$ cat config.mk
export PLATFORM = ihp-sg13g2
export DESIGN_NAME = mfp_spi_tx_scheduler
export DESIGN_NICKNAME = d
export VERILOG_FILES = /design/src/rtl/mfp_spi_tx_scheduler.sv
export SDC_FILE = /design/constraint.sdc
export NUM_CORES = 1
export LEC_CHECK = 0
export ABC_CLOCK_PERIOD_IN_PS = 3000
export BUFFER_PORTS_ARGS = -buffer_cell sg13g2_buf_2
export CAP_MARGIN = 20
export CELL_PAD_IN_SITES_DETAIL_PLACEMENT = 0
export CELL_PAD_IN_SITES_GLOBAL_PLACEMENT = 1
export CORE_MARGIN = 20
export CORE_UTILIZATION = 41
export CTS_BUF_LIST = sg13g2_buf_4 sg13g2_buf_8
export CTS_CLUSTER_DIAMETER = 120
export DETAILED_ROUTE_END_ITERATION = 12
export GPL_TIMING_DRIVEN = 0
export PLACE_DENSITY_LB_ADDON = 0.1
export SYNTH_ARGS = -nofsm -noshare
export SYNTH_HDL_FRONTEND = slang
export SYNTH_SLANG_ARGS = --single-unit
export TNS_END_PERCENT = 30
$ cat constraint.sdc
create_clock -name HCLK -period 3 [get_ports HCLK]
set_input_delay 0.3 -clock HCLK [delete_from_list [all_inputs] [get_ports HCLK]]
set_output_delay 0.3 -clock HCLK [all_outputs]
set_load 0.05 [all_outputs]
$ cat src/rtl/mfp_spi_tx_scheduler.sv
// mfp_spi_tx_scheduler
// Round-robin scheduler sharing one SPI transmit link among N_REQ requesters.
// Grants one requester at a time, holds spi_start until the (asynchronous)
// spi_stop edge is seen, then enforces an inter-frame gap of GAP_CYCLES.
// Optional watchdog: define SPI_TX_SCHED_TIMEOUT_EN to abort a frame that sees
// no stop within TIMEOUT_CYCLES and raise the sticky timeout_err flag.
module mfp_spi_tx_scheduler #(
    parameter int N_REQ          = 4,
    parameter int DATA_W         = 16,
    parameter int GAP_CYCLES     = 64,
    parameter int TIMEOUT_CYCLES = 2000000
) (
    input  logic                    HCLK,
    input  logic                    HRESET,
    input  logic [N_REQ-1:0]        req,
    input  logic [N_REQ*DATA_W-1:0] req_data,
    output logic [N_REQ-1:0]        grant_ack,
    output logic                    spi_start,
    output logic [DATA_W-1:0]       spi_data,
    input  logic                    spi_stop,
    output logic                    busy,
    output logic [2:0]              last_grant,
    output logic                    timeout_err,
    input  logic                    err_clr
);

    localparam logic [1:0] ST_IDLE = 2'd0;
    localparam logic [1:0] ST_SEND = 2'd1;
    localparam logic [1:0] ST_GAP  = 2'd2;

    localparam int IDX_W = $clog2(N_REQ);
    localparam int GAP_W = (GAP_CYCLES > 1) ? $clog2(GAP_CYCLES) : 1;
    localparam logic [GAP_W-1:0] GAP_LOAD =
        (GAP_CYCLES > 0) ? GAP_W'(GAP_CYCLES - 1) : '0;
    // With no gap configured a finished frame returns straight to IDLE.
    localparam logic [1:0] ST_AFTER_SEND = (GAP_CYCLES == 0) ? ST_IDLE : ST_GAP;

    logic [1:0]        state;
    logic [GAP_W-1:0]  gap_cnt;
    logic              stop_meta;
    logic              stop_sync;
    logic              stop_prev;
    logic              stop_rise;
    logic              win_found;
    logic [IDX_W-1:0]  win_idx;
    logic [3:0]        cand_sum;
    logic              frame_abort;
    logic [DATA_W-1:0] words [N_REQ];

    // Unpack the flat request data bus into per-requester words.
    for (genvar gi = 0; gi < N_REQ; gi++) begin : g_words
        assign words[gi] = req_data[gi*DATA_W +: DATA_W];
    end

    // Two-flop synchronizer for spi_stop plus a delay stage for edge detection.
    always_ff @(posedge HCLK or posedge HRESET) begin
        if (HRESET) begin
            stop_meta <= 1'b0;
            stop_sync <= 1'b0;
            stop_prev <= 1'b0;
        end else begin
            stop_meta <= spi_stop;
            stop_sync <= stop_meta;
            stop_prev <= stop_sync;
        end
    end

    assign stop_rise = stop_sync & ~stop_prev;

    // Round-robin pick: first set request strictly after last_grant, wrapping.
    always_comb begin
        win_found = 1'b0;
        win_idx   = '0;
        cand_sum  = '0;
        for (int unsigned k = 1; k <= N_REQ; k++) begin
            cand_sum = {1'b0, last_grant} + 4'(k);
            if (cand_sum >= 4'(N_REQ)) begin
                cand_sum = cand_sum - 4'(N_REQ);
            end
            if (!win_found && req[cand_sum[IDX_W-1:0]]) begin
                win_found = 1'b1;
                win_idx   = cand_sum[IDX_W-1:0];
            end
        end
    end

`ifdef SPI_TX_SCHED_TIMEOUT_EN
    localparam int WD_W = (TIMEOUT_CYCLES > 1) ? $clog2(TIMEOUT_CYCLES) : 1;
    localparam logic [WD_W-1:0] WD_LAST = WD_W'(TIMEOUT_CYCLES - 1);

    logic [WD_W-1:0] wd_cnt;
    logic            unused_cfg;

    // A real stop edge in the same cycle takes priority over the watchdog.
    assign frame_abort = (state == ST_SEND) && !stop_rise && (wd_cnt == WD_LAST);
    assign unused_cfg  = 1'b0;

    // Watchdog counts SEND cycles; it restarts from zero on every frame.
    always_ff @(posedge HCLK or posedge HRESET) begin
        if (HRESET) begin
            wd_cnt <= '0;
        end else if (state != ST_SEND) begin
            wd_cnt <= '0;
        end else if (wd_cnt != WD_LAST) begin
            wd_cnt <= wd_cnt + 1'b1;
        end
    end

    // Sticky abort flag; a new abort wins over a simultaneous clear.
    always_ff @(posedge HCLK or posedge HRESET) begin
        if (HRESET) begin
            timeout_err <= 1'b0;
        end else if (frame_abort) begin
            timeout_err <= 1'b1;
        end else if (err_clr) begin
            timeout_err <= 1'b0;
        end
    end
`else
    logic unused_cfg;

    assign frame_abort = 1'b0;
    assign timeout_err = 1'b0;
    assign unused_cfg  = err_clr ^ (TIMEOUT_CYCLES > 0);
`endif

    // Main IDLE -> SEND -> GAP sequencer driving the spi_master handshake.
    always_ff @(posedge HCLK or posedge HRESET) begin
        if (HRESET) begin
            state      <= ST_IDLE;
            gap_cnt    <= '0;
            grant_ack  <= '0;
            spi_start  <= 1'b0;
            spi_data   <= '0;
            last_grant <= 3'(N_REQ - 1);
        end else begin
            grant_ack <= '0;
            case (state)
                ST_IDLE: begin
                    if (win_found) begin
                        spi_data           <= words[win_idx];
                        spi_start          <= 1'b1;
                        grant_ack[win_idx] <= 1'b1;
                        last_grant         <= 3'(win_idx);
                        state              <= ST_SEND;
                    end
                end
                ST_SEND: begin
                    if (stop_rise || frame_abort) begin
                        spi_start <= 1'b0;
                        gap_cnt   <= GAP_LOAD;
                        state     <= ST_AFTER_SEND;
                    end
                end
                ST_GAP: begin
                    if (gap_cnt == '0) begin
                        state <= ST_IDLE;
                    end else begin
                        gap_cnt <= gap_cnt - 1'b1;
                    end
                end
                default: begin
                    state <= ST_IDLE;
                end
            endcase
        end
    end

    assign busy = (state != ST_IDLE);

endmodule

Yosys cells after proc, flatten, opt, wreduce, memory -nomap -nowiden. Cells that the tools add are included.

Order comparisons: 11. Eq/ne operators: 6. Mux-type cells: 37. Bitwise operators: 3. $add $sub $neg: 9. Reductions and logical operators: 16.

Operators by type and width (number): $bmux W16 S2 (1); $mux W16 (2); $mux W2 (11); $lt A2 B3 Y1 const B (5); $ge A3 B3 Y1 const B (4); $mux W6 (2); $pmux W6 S2 (1); $mux W1 (11); $reduce_and A3 Y1 (3); $bmux W1 S2 (4); $mux W4 (2); $ne A2 B2 Y1 const B (4); $sub A2 B1 Y2 const B (4); $add A2 B2 Y3 const B (2); $logic_not A6 Y1 (1); $pmux W2 S3 (1); $reduce_bool A2 Y1 (3); $sub A6 B1 Y6 const B (1); $add A2 B3 Y4 const B (1); $ge A4 B3 Y1 const B (1); $logic_and A1 B1 Y1 (4); $add A2 B1 Y3 const B (1); $logic_not A1 Y1 (3); $not A2 Y3 (1); 9 further kinds (9).

Word-level logic and storage cells: 91. Flip-flop bits (word level): 34. Output and inout bits: 26. Input port bits: 72.

Logic depth before layout (Yosys ltp). Gate-level depths: netlist (run 1).

Depth after elaboration: 21. Gate-level depth with buffers: 9. Depth with buffers taken out: 6.

Worst setup path before layout (run 1). OpenSTA, ideal clock, no wires.

Kind: reg2reg. Start: register last_grant[1]. End: register spi_data[11]. Required time: 2.873 ns. Arrival: 1.105 ns. Slack: 1.768 ns. Path buffers: 3. Stages on the path, launching flop included: 10. Setup time: 0.127 ns. Clock period less this slack: 1.232 ns. Cells stage by stage: dfrbpq_1 buf_8 nand2b_2 a21o_1 a221oi_1 buf_4 buf_16 mux2_1 nand2_1 a22oi_1.

Longest elaborated chain between the ends: 19. Elaborated cells on any way between the ends: 43. Those cells by class: add/sub (8); order compare (4); mux (23); bitwise (1); reduce/logical (7).

Ends and longest elaborated chain: start: declaration (RTL line 22) `output logic [2:0] last_grant,`; start signal: assignment (RTL line 135) `last_grant <= 3'(N_REQ - 1);`; start signal: assignment (RTL line 144) `last_grant <= 3'(win_idx);`; $add A2 B1 Y3 (RTL line 76) `cand_sum = {1'b0, last_grant} + 4'(k);`; $ge A3 B3 Y1 / $sub A2 B1 Y2 (equally long branches) (RTL line 77, 78); $mux W2 (RTL line 77) `if (cand_sum >= 4'(N_REQ)) begin`; $bmux W1 S2 (RTL line 80) `if (!win_found && req[cand_sum[IDX_W-1:0]]) begin`; $mux W1 (implied by the code) (RTL line 80); $mux W1 (RTL line 80); $logic_not A1 Y1 (RTL line 80); $logic_and A1 B1 Y1 (RTL line 80); (+2 left out); $logic_and A1 B1 Y1 (RTL line 80); $mux W1 (RTL line 80); $logic_not A1 Y1 (RTL line 80); $logic_and A1 B1 Y1 (RTL line 80); $mux W2 (RTL line 80); $not A2 Y3 (implied by the code) (RTL line 141) `spi_data <= words[win_idx];`; $bmux W16 S2 (RTL line 141); $mux W16 (implied by the code) (2 in a row) (RTL line 141); end signal: assignment (RTL line 141); end: declaration (RTL line 19) `output logic [DATA_W-1:0] spi_data,`.

Several ways; a longest one is shown, not always the timed one. The select of a mux whose other input is x is not followed. A chain may end at the register's enable or synchronous reset.

Final worst setup path (run 1).
Start: register last_grant[1]. End: register spi_data[8].

Same word-level chain as after synthesis.

==> flow_summary.yaml, run 1 <==
status:
  status: "finished, final reports clean"
setup_path:
  r2r-start: "last_grant[1]"
  endpoint_kind: "register"
  worstReg2RegEnd: "spi_data[8]"
  cp.arrival_ps: 1850
  critPathMaxFanout: 8
  critPathKind: "reg2reg"
  r2r_slack_ps: 1240
  required_ps: 3100
  r2r_cells: 11
  critPathLaunch: "last_grant[1]"
  worst_setup_path_start_kind: "register"
  critPathCapture: "spi_data[8]"
timing:
  slew-limit-headroom_pct: 88.3
  fmax_mhz: 570
  slew_violations: 0
  worstMarginPinSlew_ps: 292
  rsz0062_at_grt: "false"
  hold_viol_final: 0
  fin_crit_sh_pct: 58.5
  fin_tns_setup_ps: 0
  drv_fanout: 0
  period_needed_ps: 1760
  finalSetupViolations: 0
  clock_skew_ps: 6.56
place:
  dp_hpwl_mm: 7.33
  dp.cells: 322
  port_buffers: 94
  globalplace.congestion: 0.579
logic_synthesis:
  synth_area_leaders: "dfrbpq_1 47%, a221oi_1 7.0%, nand2_1 5.6%"
  syn-mean-instance-area_um2: 16.6
  syn_area_um2: 3520
  syn_inst: 212
  synth_top_area_cell: "dfrbpq_1"
  synth_warnings: 1
  yosysTopAreaCellShare_pct: 47.4
  synth-seq-cells: 34
  seq_area_frac_synth_pct: 47.4
  ys_types: 27
global_route:
  grt_pass1_vias: 2112
  grtUsageTotal_pct: 7.30
  grt_max_degree: 9
  gr-total-overflow: 0
  antenna_found_initial: 0
  grt_pass1_wl_mm: 13.7
finish:
  drive_above_1_share_pct: 35.3
  antennaDiodeCount: 0
  seqCellArea_um2: 1670
  fin_cells: 337
  syn2layout_area_growth_pct: 32.2
  multi_input_area_um2: 1530
  n_fill_cell: 448
  final_nets: 405
die:
  io_pins: 98
  die_x_um: 133
  initial_utilization_pct: 43.9
  n_tap_cell: 0
  die_area_um2: 17600
  die_y_um: 133
  rows: 23
  core_area_um2: 8010
cts:
  cts.htree.levels: 3
  root_buffer: "buf_4"
  clkSinkCount: 34
  postCtsSetupRepairBufs: 0
  clkTransAtPathRegs_ps: 40
  clockBufferDepth: 2
  cts_buffers: 9
  cts_tree: "done"
  cts_hold_buf: 0
  insertion_delay_ps: 230
  cts_repair_resize_count: 0
route:
  drtPass1Iterations: 4
  drc: 0
  wl_metal2_mm: 4.59
  wl_per_cell_um: 26.9
  wl_metal4_um: 202
  routed.top_layer: "Metal4"
  ant_nets: 0
  route.vias.total: 1929
  viasPerCell: 5.72
  drtIter0Drc: 95
  routed_wirelength_mm: 9.06
  dr_wl_metal3_mm: 4.27
min_path:
  hold_class: "in2reg"
power_and_ir_drop:
  p_leak_nw: 238
  ir_drop_uv: 4820
  power.density_nw_per_um2: 458
flow_run:
  drv_cap: 0
## cell usage after synthesis
cell type,count
dfrbpq_1,34
nor3_1,4
o21ai_1,12
nand2b_1,3
nor2b_1,8
a21oi_1,11
buf_4,1
xnor2_1,1
mux2_2,8
a221oi_1,17
a22oi_1,17
and2_1,5
nor2_1,7
or2_1,2
a21o_1,4
nand2b_2,1
mux2_1,9
buf_8,2
buf_1,9
inv_1,23
nor4_1,1
nor3_2,1
nand2_1,27
tielo,1
buf_2,2
or3_1,1
buf_16,1
## final cells by class
class                      count  area share, %
sequential                    34           35.8
multi-input combinational    139           32.9
timing repair buffer         109           20.7
buffer                        15           4.10
clock buffer                   9           2.81
inverter                      23           2.69
clock inverter                 6          0.702
tie                            2          0.312
## metal layers
layer   global-route usage [%]  vias up
Metal3                    12.3       45
Metal4                       0        0
Metal5                       0        -
Metal2                    17.5      868
Metal1                       -     1016
## state kept, by name, indices dropped and copies added (netlist names)
register,count
gap_cnt,6
last_grant,2
stop_sync,1
spi_data,16
spi_start,1
stop_prev,1
state,2
grant_ack,4
stop_meta,1
## power by group
part,internal (W),switching (W)
clock,0.000116,0.000114
sequential,0.000850,0.0000630
combinational,0.000386,0.000600
## placed cells by master (no fill, tap or decap), drive strengths merged, types with 4 or more instances in the layout
cell type  instances
nor2               7
a22oi             17
dfrbpq            34
a221oi            17
o21ai             12
nor3               5
nor2b              8
buf              133
nand2b             4
inv               29
and2               5
mux2              17
a21oi             11
a21o               4
nand2             27
## how the worst min path moves through the flow
stage | depth (start not counted) | slack [ps] | start | end
final | 1 | 160 | spi_stop | stop_meta
after global routing | 1 | 140 | spi_stop | stop_meta
after CTS | 1 | 160 | spi_stop | stop_meta
after detailed placement | 0 | 180 | stop_meta | stop_sync
after global placement | 0 | 180 | stop_meta | stop_sync
after floorplan | 0 | 180 | stop_meta | stop_sync
## through the flow
step	setup slack [ps]	power [W]	hold WS [ps]	util [%]	cell area, µm²
final	1240	0.00213	162	58.0	4650
after global routing	1090	0.00225	141	58.0	4650
after CTS	1220	0.00214	158	58.0	4650
after detailed placement	1170	0.00191	184	56.0	4490
after global placement	1570	0.00188	184	54.6	4380
after floorplan	1770	0.00162	184	-	3530
## worst max-delay path: stages (launching register included)
cell and delay [ps]:
dfrbpq_1 180, buf_8 70, buf_1 120, nand2b_2 160
a21o_1 130, a221oi_1 150, buf_4 180, buf_16 90
buf_1 210, mux2_1 220, nand2_1 50, a22oi_1 50
## cell families (layout without fill, tap and decap cells)
| family | count (synthesis) | in the layout | share of synthesized area [%] |
|---|---|---|---|
| compound gates | 61 | 61 | 19.6 |
| xor+xnor | 1 | 1 | 0.413 |
| buf+inv | 38 | 162 | 8.98 |
| flops | 34 | 34 | 47.4 |
| mux | 17 | 17 | 9.18 |
| other cells | 1 | 2 | 0.206 |
| simple gates | 60 | 60 | 14.2 |
Power figures use the tool's default switching activity.
==> inputs of run 2 (changes only) <==
Settings changed: ABC_CLOCK_PERIOD_IN_PS 3000 to 1500, CORE_UTILIZATION 41 to 34.
Clock period 3 ns to 1.5 ns, I/O delays scaled along.
==> run 2 against run 1 <==
Against the previous run: non-clock buffer count up 4; maximum frequency up 23%; sequential cell count unchanged; worst hold slack better by 2.2 ps; core utilization down 11 points.
==> flow_summary.yaml, run 2 (synthesized netlist as in run 1, its figures left out) <==
power_and_ir_drop:
  p_leak_nw: 348
  ir_drop_uv: 9740
  power.density_nw_per_um2: 916
  power_w: 0.00432
route:
  wl_per_cell_um: 28.2
  viasPerCell: 5.65
  routed_wirelength_mm: 9.60
  ant_nets: 0
  drc: 0
  route.vias.total: 1926
  drtIter0Drc: 81
  drtPass1Iterations: 4
timing:
  slew_violations: 0
  finalSetupViolations: 0
  fmax_mhz: 703
  rsz0062_at_grt: "false"
  fin_crit_sh_pct: 94.8
  hold_viol_final: 0
  worstMarginPinSlew_ps: 322
  drv_fanout: 0
  period_needed_ps: 1420
  clock_skew_ps: 3.76
  slew-limit-headroom_pct: 87.2
min_path:
  worstHoldPathCells: 3
  hp-start: "req_data[5]"
  min_to: "spi_data[5]"
  hold_class: "in2reg"
setup_path:
  cp.arrival_ps: 1520
  r2r_cells: 11
  worstReg2RegEnd: "spi_data[12]"
  r2r_slack_ps: 80
  required_ps: 1600
  r2r-start: "last_grant[1]"
  critPathKind: "reg2reg"
  worst_path_max_delay_cell: "dfrbpq_1"
  endpoint_kind: "register"
  critPathMaxFanout: 8
  path_cells: "buf_8 > buf_4 > nand2b_2 > a21o_1 > a221oi_1 > buf_4 > buf_16 > buf_8 > mux2_1 > nand2_1 > a22oi_1"
  crit_path_max_incr_delay_ps: 190
  crit_buf_inv: 5
  path_delay_family: "buffers and inverters"
  worst_setup_path_start_kind: "register"
place:
  placed_area_um2: 4490
  port_buffers: 94
  globalplace.congestion: 0.564
  dp_hpwl_mm: 7.80
finish:
  final_nets: 409
  largest_reg_flops: 16
  syn2layout_area_growth_pct: 34.2
  fin_area_um2: 4720
  final_common_cell: "buf_2"
  reg_top3: "spi_data x16, gap_cnt x6, grant_ack x4"
  drive_above_1_share_pct: 36.1
  antennaDiodeCount: 0
  final_cell_mix: "97 x buf_2, 34 x dfrbpq_1, 29 x inv_1"
  top_register: "spi_data"
cts:
  insertion_delay_ps: 230
  cts_tree: "done"
  root_buffer: "buf_4"
  cts_buffers: 9
  clockBufferDepth: 2
  cts.htree.levels: 3
  clkTransAtPathRegs_ps: 40
  clkSinkCount: 34
die:
  io_pins: 98
  initial_utilization_pct: 35.3
  core_area_um2: 9950
  die_x_um: 142
  die_area_um2: 20100
  die_y_um: 142
  rows: 26
  n_tap_cell: 0
global_route:
  antenna_found_initial: 0
  grtUsageTotal_pct: 6.71
  gr-total-overflow: 0
  grt_pass1_wl_mm: 14.1
  grt_max_degree: 9
  grt_pass1_vias: 2069
flow_run:
  drv_cap: 0
status:
  status: "finished, final reports clean"
[run 2: cell count changes in the layout (fill, tap and decap cells not counted), sizes merged]
cell	previous run	this run
dlygate4sd3	0	1
buf	133	136
[run 2: layer usage]
metal | up-vias | GRT usage (%) | wire length (µm) | part of all wire [%]
Metal1 | 1025 | - | - | -
Metal3 | 24 | 11.1 | 4260 | 44
Metal2 | 877 | 16.3 | 5180 | 54
Metal5 | - | 0 | 0 | 0
Metal4 | 0 | 0 | 168 | 1.8
[run 2: area by class of cell]
type	count	area, µm²
clock inverter	6	32.7
buffer	15	191
fill	640	5230
inverter	23	125
multi-input combinational	139	1530
clock buffer	9	131
sequential	34	1670
tie	2	14.5
timing repair buffer	113	1030
[run 2: power by group]
part | switching, W | total (W) | internal, W
logic | 0.00122 | 0.00203 | 0.000814
clock network | 0.000231 | 0.000463 | 0.000232
registers | 0.000127 | 0.00183 | 0.00170
[run 2: how the worst max path moves through the flow]
| stage | start | to | slack (ps) | cells after the start |
|---|---|---|---|---|
| 5_1_grt | last_grant[0] | spi_data[12] | 6 | 9 |
| 3_5_place_dp | last_grant[1] | spi_data[12] | -260 | 11 |
| 6_report | last_grant[1] | spi_data[12] | 80 | 11 |
| 4_1_cts | last_grant[1] | spi_data[2] | 20 | 10 |
| 3_3_place_gp | last_grant[1] | spi_data[9] | 170 | 9 |
| 2_1_floorplan | last_grant[1] | spi_data[11] | 270 | 9 |
[run 2: through the flow]
stage,hold slack (ps),cells,setup slack (ps),TNS (ps),utilization [%]
CTS,152,341,15.4,0,47.3
floorplan,182,213,268,0,-
finish,164,341,78.2,0,47.4
global route,145,341,5.83,0,47.4
detailed placement,189,323,-260,-1990,45.2
global placement,186,307,168,0,44.0
[run 2: timing repair]
item                                    in CTS  in global routing
gates resized for setup                      5                  3
endpoints found under the hold margin        1                  0
hold buffers                                 1                  0
endpoints found under the setup margin       8                 15
setup buffers                                2                  0
[run 2: worst min-delay path, cell delays in order]
cell and delay [ps]:
buf_2 50, a221oi_1 60, a22oi_1 60
==> inputs of run 3 (changes only) <==
Settings changed: CELL_PAD_IN_SITES_DETAIL_PLACEMENT 0 to 1.
==> run 3 against run 2 <==
Against the previous run: first-iteration DRC count rose by 2.5%; critical path type unchanged; critical endpoint is now spi_data[8]; critical path depth did not move; cell area is essentially flat.
==> flow_summary.yaml, run 3 (synthesized netlist as in run 1, its figures left out) <==
setup_path:
  critPathMaxFanout: 8
  worst_setup_path_start_kind: "register"
  path_cells: "buf_8 > buf_4 > nand2b_2 > a21o_1 > a221oi_1 > buf_4 > buf_16 > buf_8 > mux2_1 > nand2_1 > a22oi_1"
  r2r_cells: 11
  crit_buf_inv: 5
  required_ps: 1600
  crit_path_max_incr_delay_ps: 190
  worstReg2RegEnd: "spi_data[8]"
  r2r_slack_ps: 80
  cp.arrival_ps: 1520
  worst_path_max_delay_cell: "dfrbpq_1"
  r2r-start: "last_grant[1]"
  critPathKind: "reg2reg"
  path_delay_family: "buffers and inverters"
  endpoint_kind: "register"
finish:
  top_register: "spi_data"
  syn2layout_area_growth_pct: 34.2
  utilization_pct: 47.4
  antennaDiodeCount: 0
  largest_reg_flops: 16
  final_nets: 409
  reg_top3: "spi_data x16, gap_cnt x6, grant_ack x4"
  final_common_cell: "buf_2"
  fin_cells: 341
  final_cell_mix: "98 x buf_2, 34 x dfrbpq_1, 29 x inv_1"
  drive_above_1_share_pct: 36.4
  n_fill_cell: 710
cts:
  clkSinkCount: 34
  root_buffer: "buf_4"
  cts.htree.levels: 3
  cts_tree: "done"
  clkTransAtPathRegs_ps: 40
  insertion_delay_ps: 230
  cts_buffers: 9
  clockBufferDepth: 2
place:
  dp_hpwl_mm: 8.16
  pre_cts_ws_ps: -275
  globalplace.congestion: 0.564
  dp.cells: 323
  port_buffers: 94
timing:
  hold_viol_final: 0
  period_needed_ps: 1420
  drv_fanout: 0
  fin_crit_sh_pct: 94.8
  slew_violations: 0
  rsz0062_at_grt: "false"
  worstMarginPinSlew_ps: 318
  fin_tns_setup_ps: 0
  setup_ws_ps: 78.2
  slew-limit-headroom_pct: 87.3
  fmax_mhz: 703
  clock_skew_ps: 5.25
  finalSetupViolations: 0
die:
  io_pins: 98
  die_x_um: 142
  die_y_um: 142
  die_area_um2: 20100
  core_area_um2: 9950
  rows: 26
  n_tap_cell: 0
  initial_utilization_pct: 35.3
power_and_ir_drop:
  power_w: 0.00434
  ir_drop_uv: 5440
  p_leak_nw: 326
  power.density_nw_per_um2: 919
route:
  wl_per_cell_um: 29.6
  route.vias.total: 1925
  viasPerCell: 5.65
  drtPass1Iterations: 4
  wl_metal2_mm: 5.76
  wl_metal4_um: 16
  ant_nets: 0
  routed_wirelength_mm: 10.1
  dr_wl_metal3_mm: 4.32
  drc: 0
  drtIter0Drc: 83
global_route:
  grt_pass1_wl_mm: 15.3
  grtUsageTotal_pct: 7.14
  grt_pass1_vias: 2138
  gr-total-overflow: 0
  grt_max_degree: 9
  antenna_found_initial: 0
min_path:
  min_to: "spi_data[15]"
  worstHoldPathCells: 3
  hold_class: "in2reg"
  hp-start: "req_data[63]"
flow_run:
  drv_cap: 0
status:
  status: "finished, final reports clean"
## run 3: timing repair
item | in CTS | in global routing
pin swaps | 0 | 2
resized for setup | 5 | 4
setup endpoints to repair | 8 | 15
setup buffers | 2 | 0
cloned | 0 | 0
endpoints found under the hold margin | 0 | 1
hold buffers | 0 | 1
## run 3: layout make-up
type / instances / area (µm²) / area share [%]
Sequential cell: 34 / 1670 / 35.3
Multi-Input combinational cell: 139 / 1530 / 32.4
Timing Repair Buffer: 113 / 1030 / 21.9
Buffer: 15 / 191 / 4.03
Clock buffer: 9 / 131 / 2.77
Inverter: 23 / 125 / 2.65
Clock inverter: 6 / 32.7 / 0.692
Tie cell: 2 / 14.5 / 0.307
## run 3: metrics by stage
stage / cell area, µm² / hold WS (ps)
global placement: 4380 / 186
CTS: 4690 / 1.26
detailed placement: 4490 / 189
global route: 4720 / 152
floorplan: 3530 / 182
finish: 4720 / 162
## run 3: worst max-delay path by stage
stage / startpoint / end / slack [ps] / cells after the start
CTS: last_grant[1] / spi_data[2] / 20 / 10
detailed placement: last_grant[1] / spi_data[11] / -280 / 11
global placement: last_grant[1] / spi_data[9] / 170 / 9
finish: last_grant[1] / spi_data[8] / 80 / 11
floorplan: last_grant[1] / spi_data[11] / 270 / 9
global route: last_grant[1] / spi_data[0] / 1 / 11
## run 3: tightest hold or removal path, stage by stage
cell and delay (ps):
buf_2 50, a221oi_1 60, a22oi_1 60
## run 3: power by group
part | switching (W) | internal [W]
combinational | 0.00123 | 0.000817
clock | 0.000229 | 0.000232
sequential | 0.000133 | 0.00170
total | 0.00159 | 0.00275
## run 3: routing by layer
metal / vias up / part of all wire, % / global-route usage (%)
Metal5: - / 0 / 0
Metal4: 0 / 0.16 / 0
Metal2: 888 / 57 / 18.3
Metal3: 4 / 43 / 11.1
Metal1: 1033 / - / -
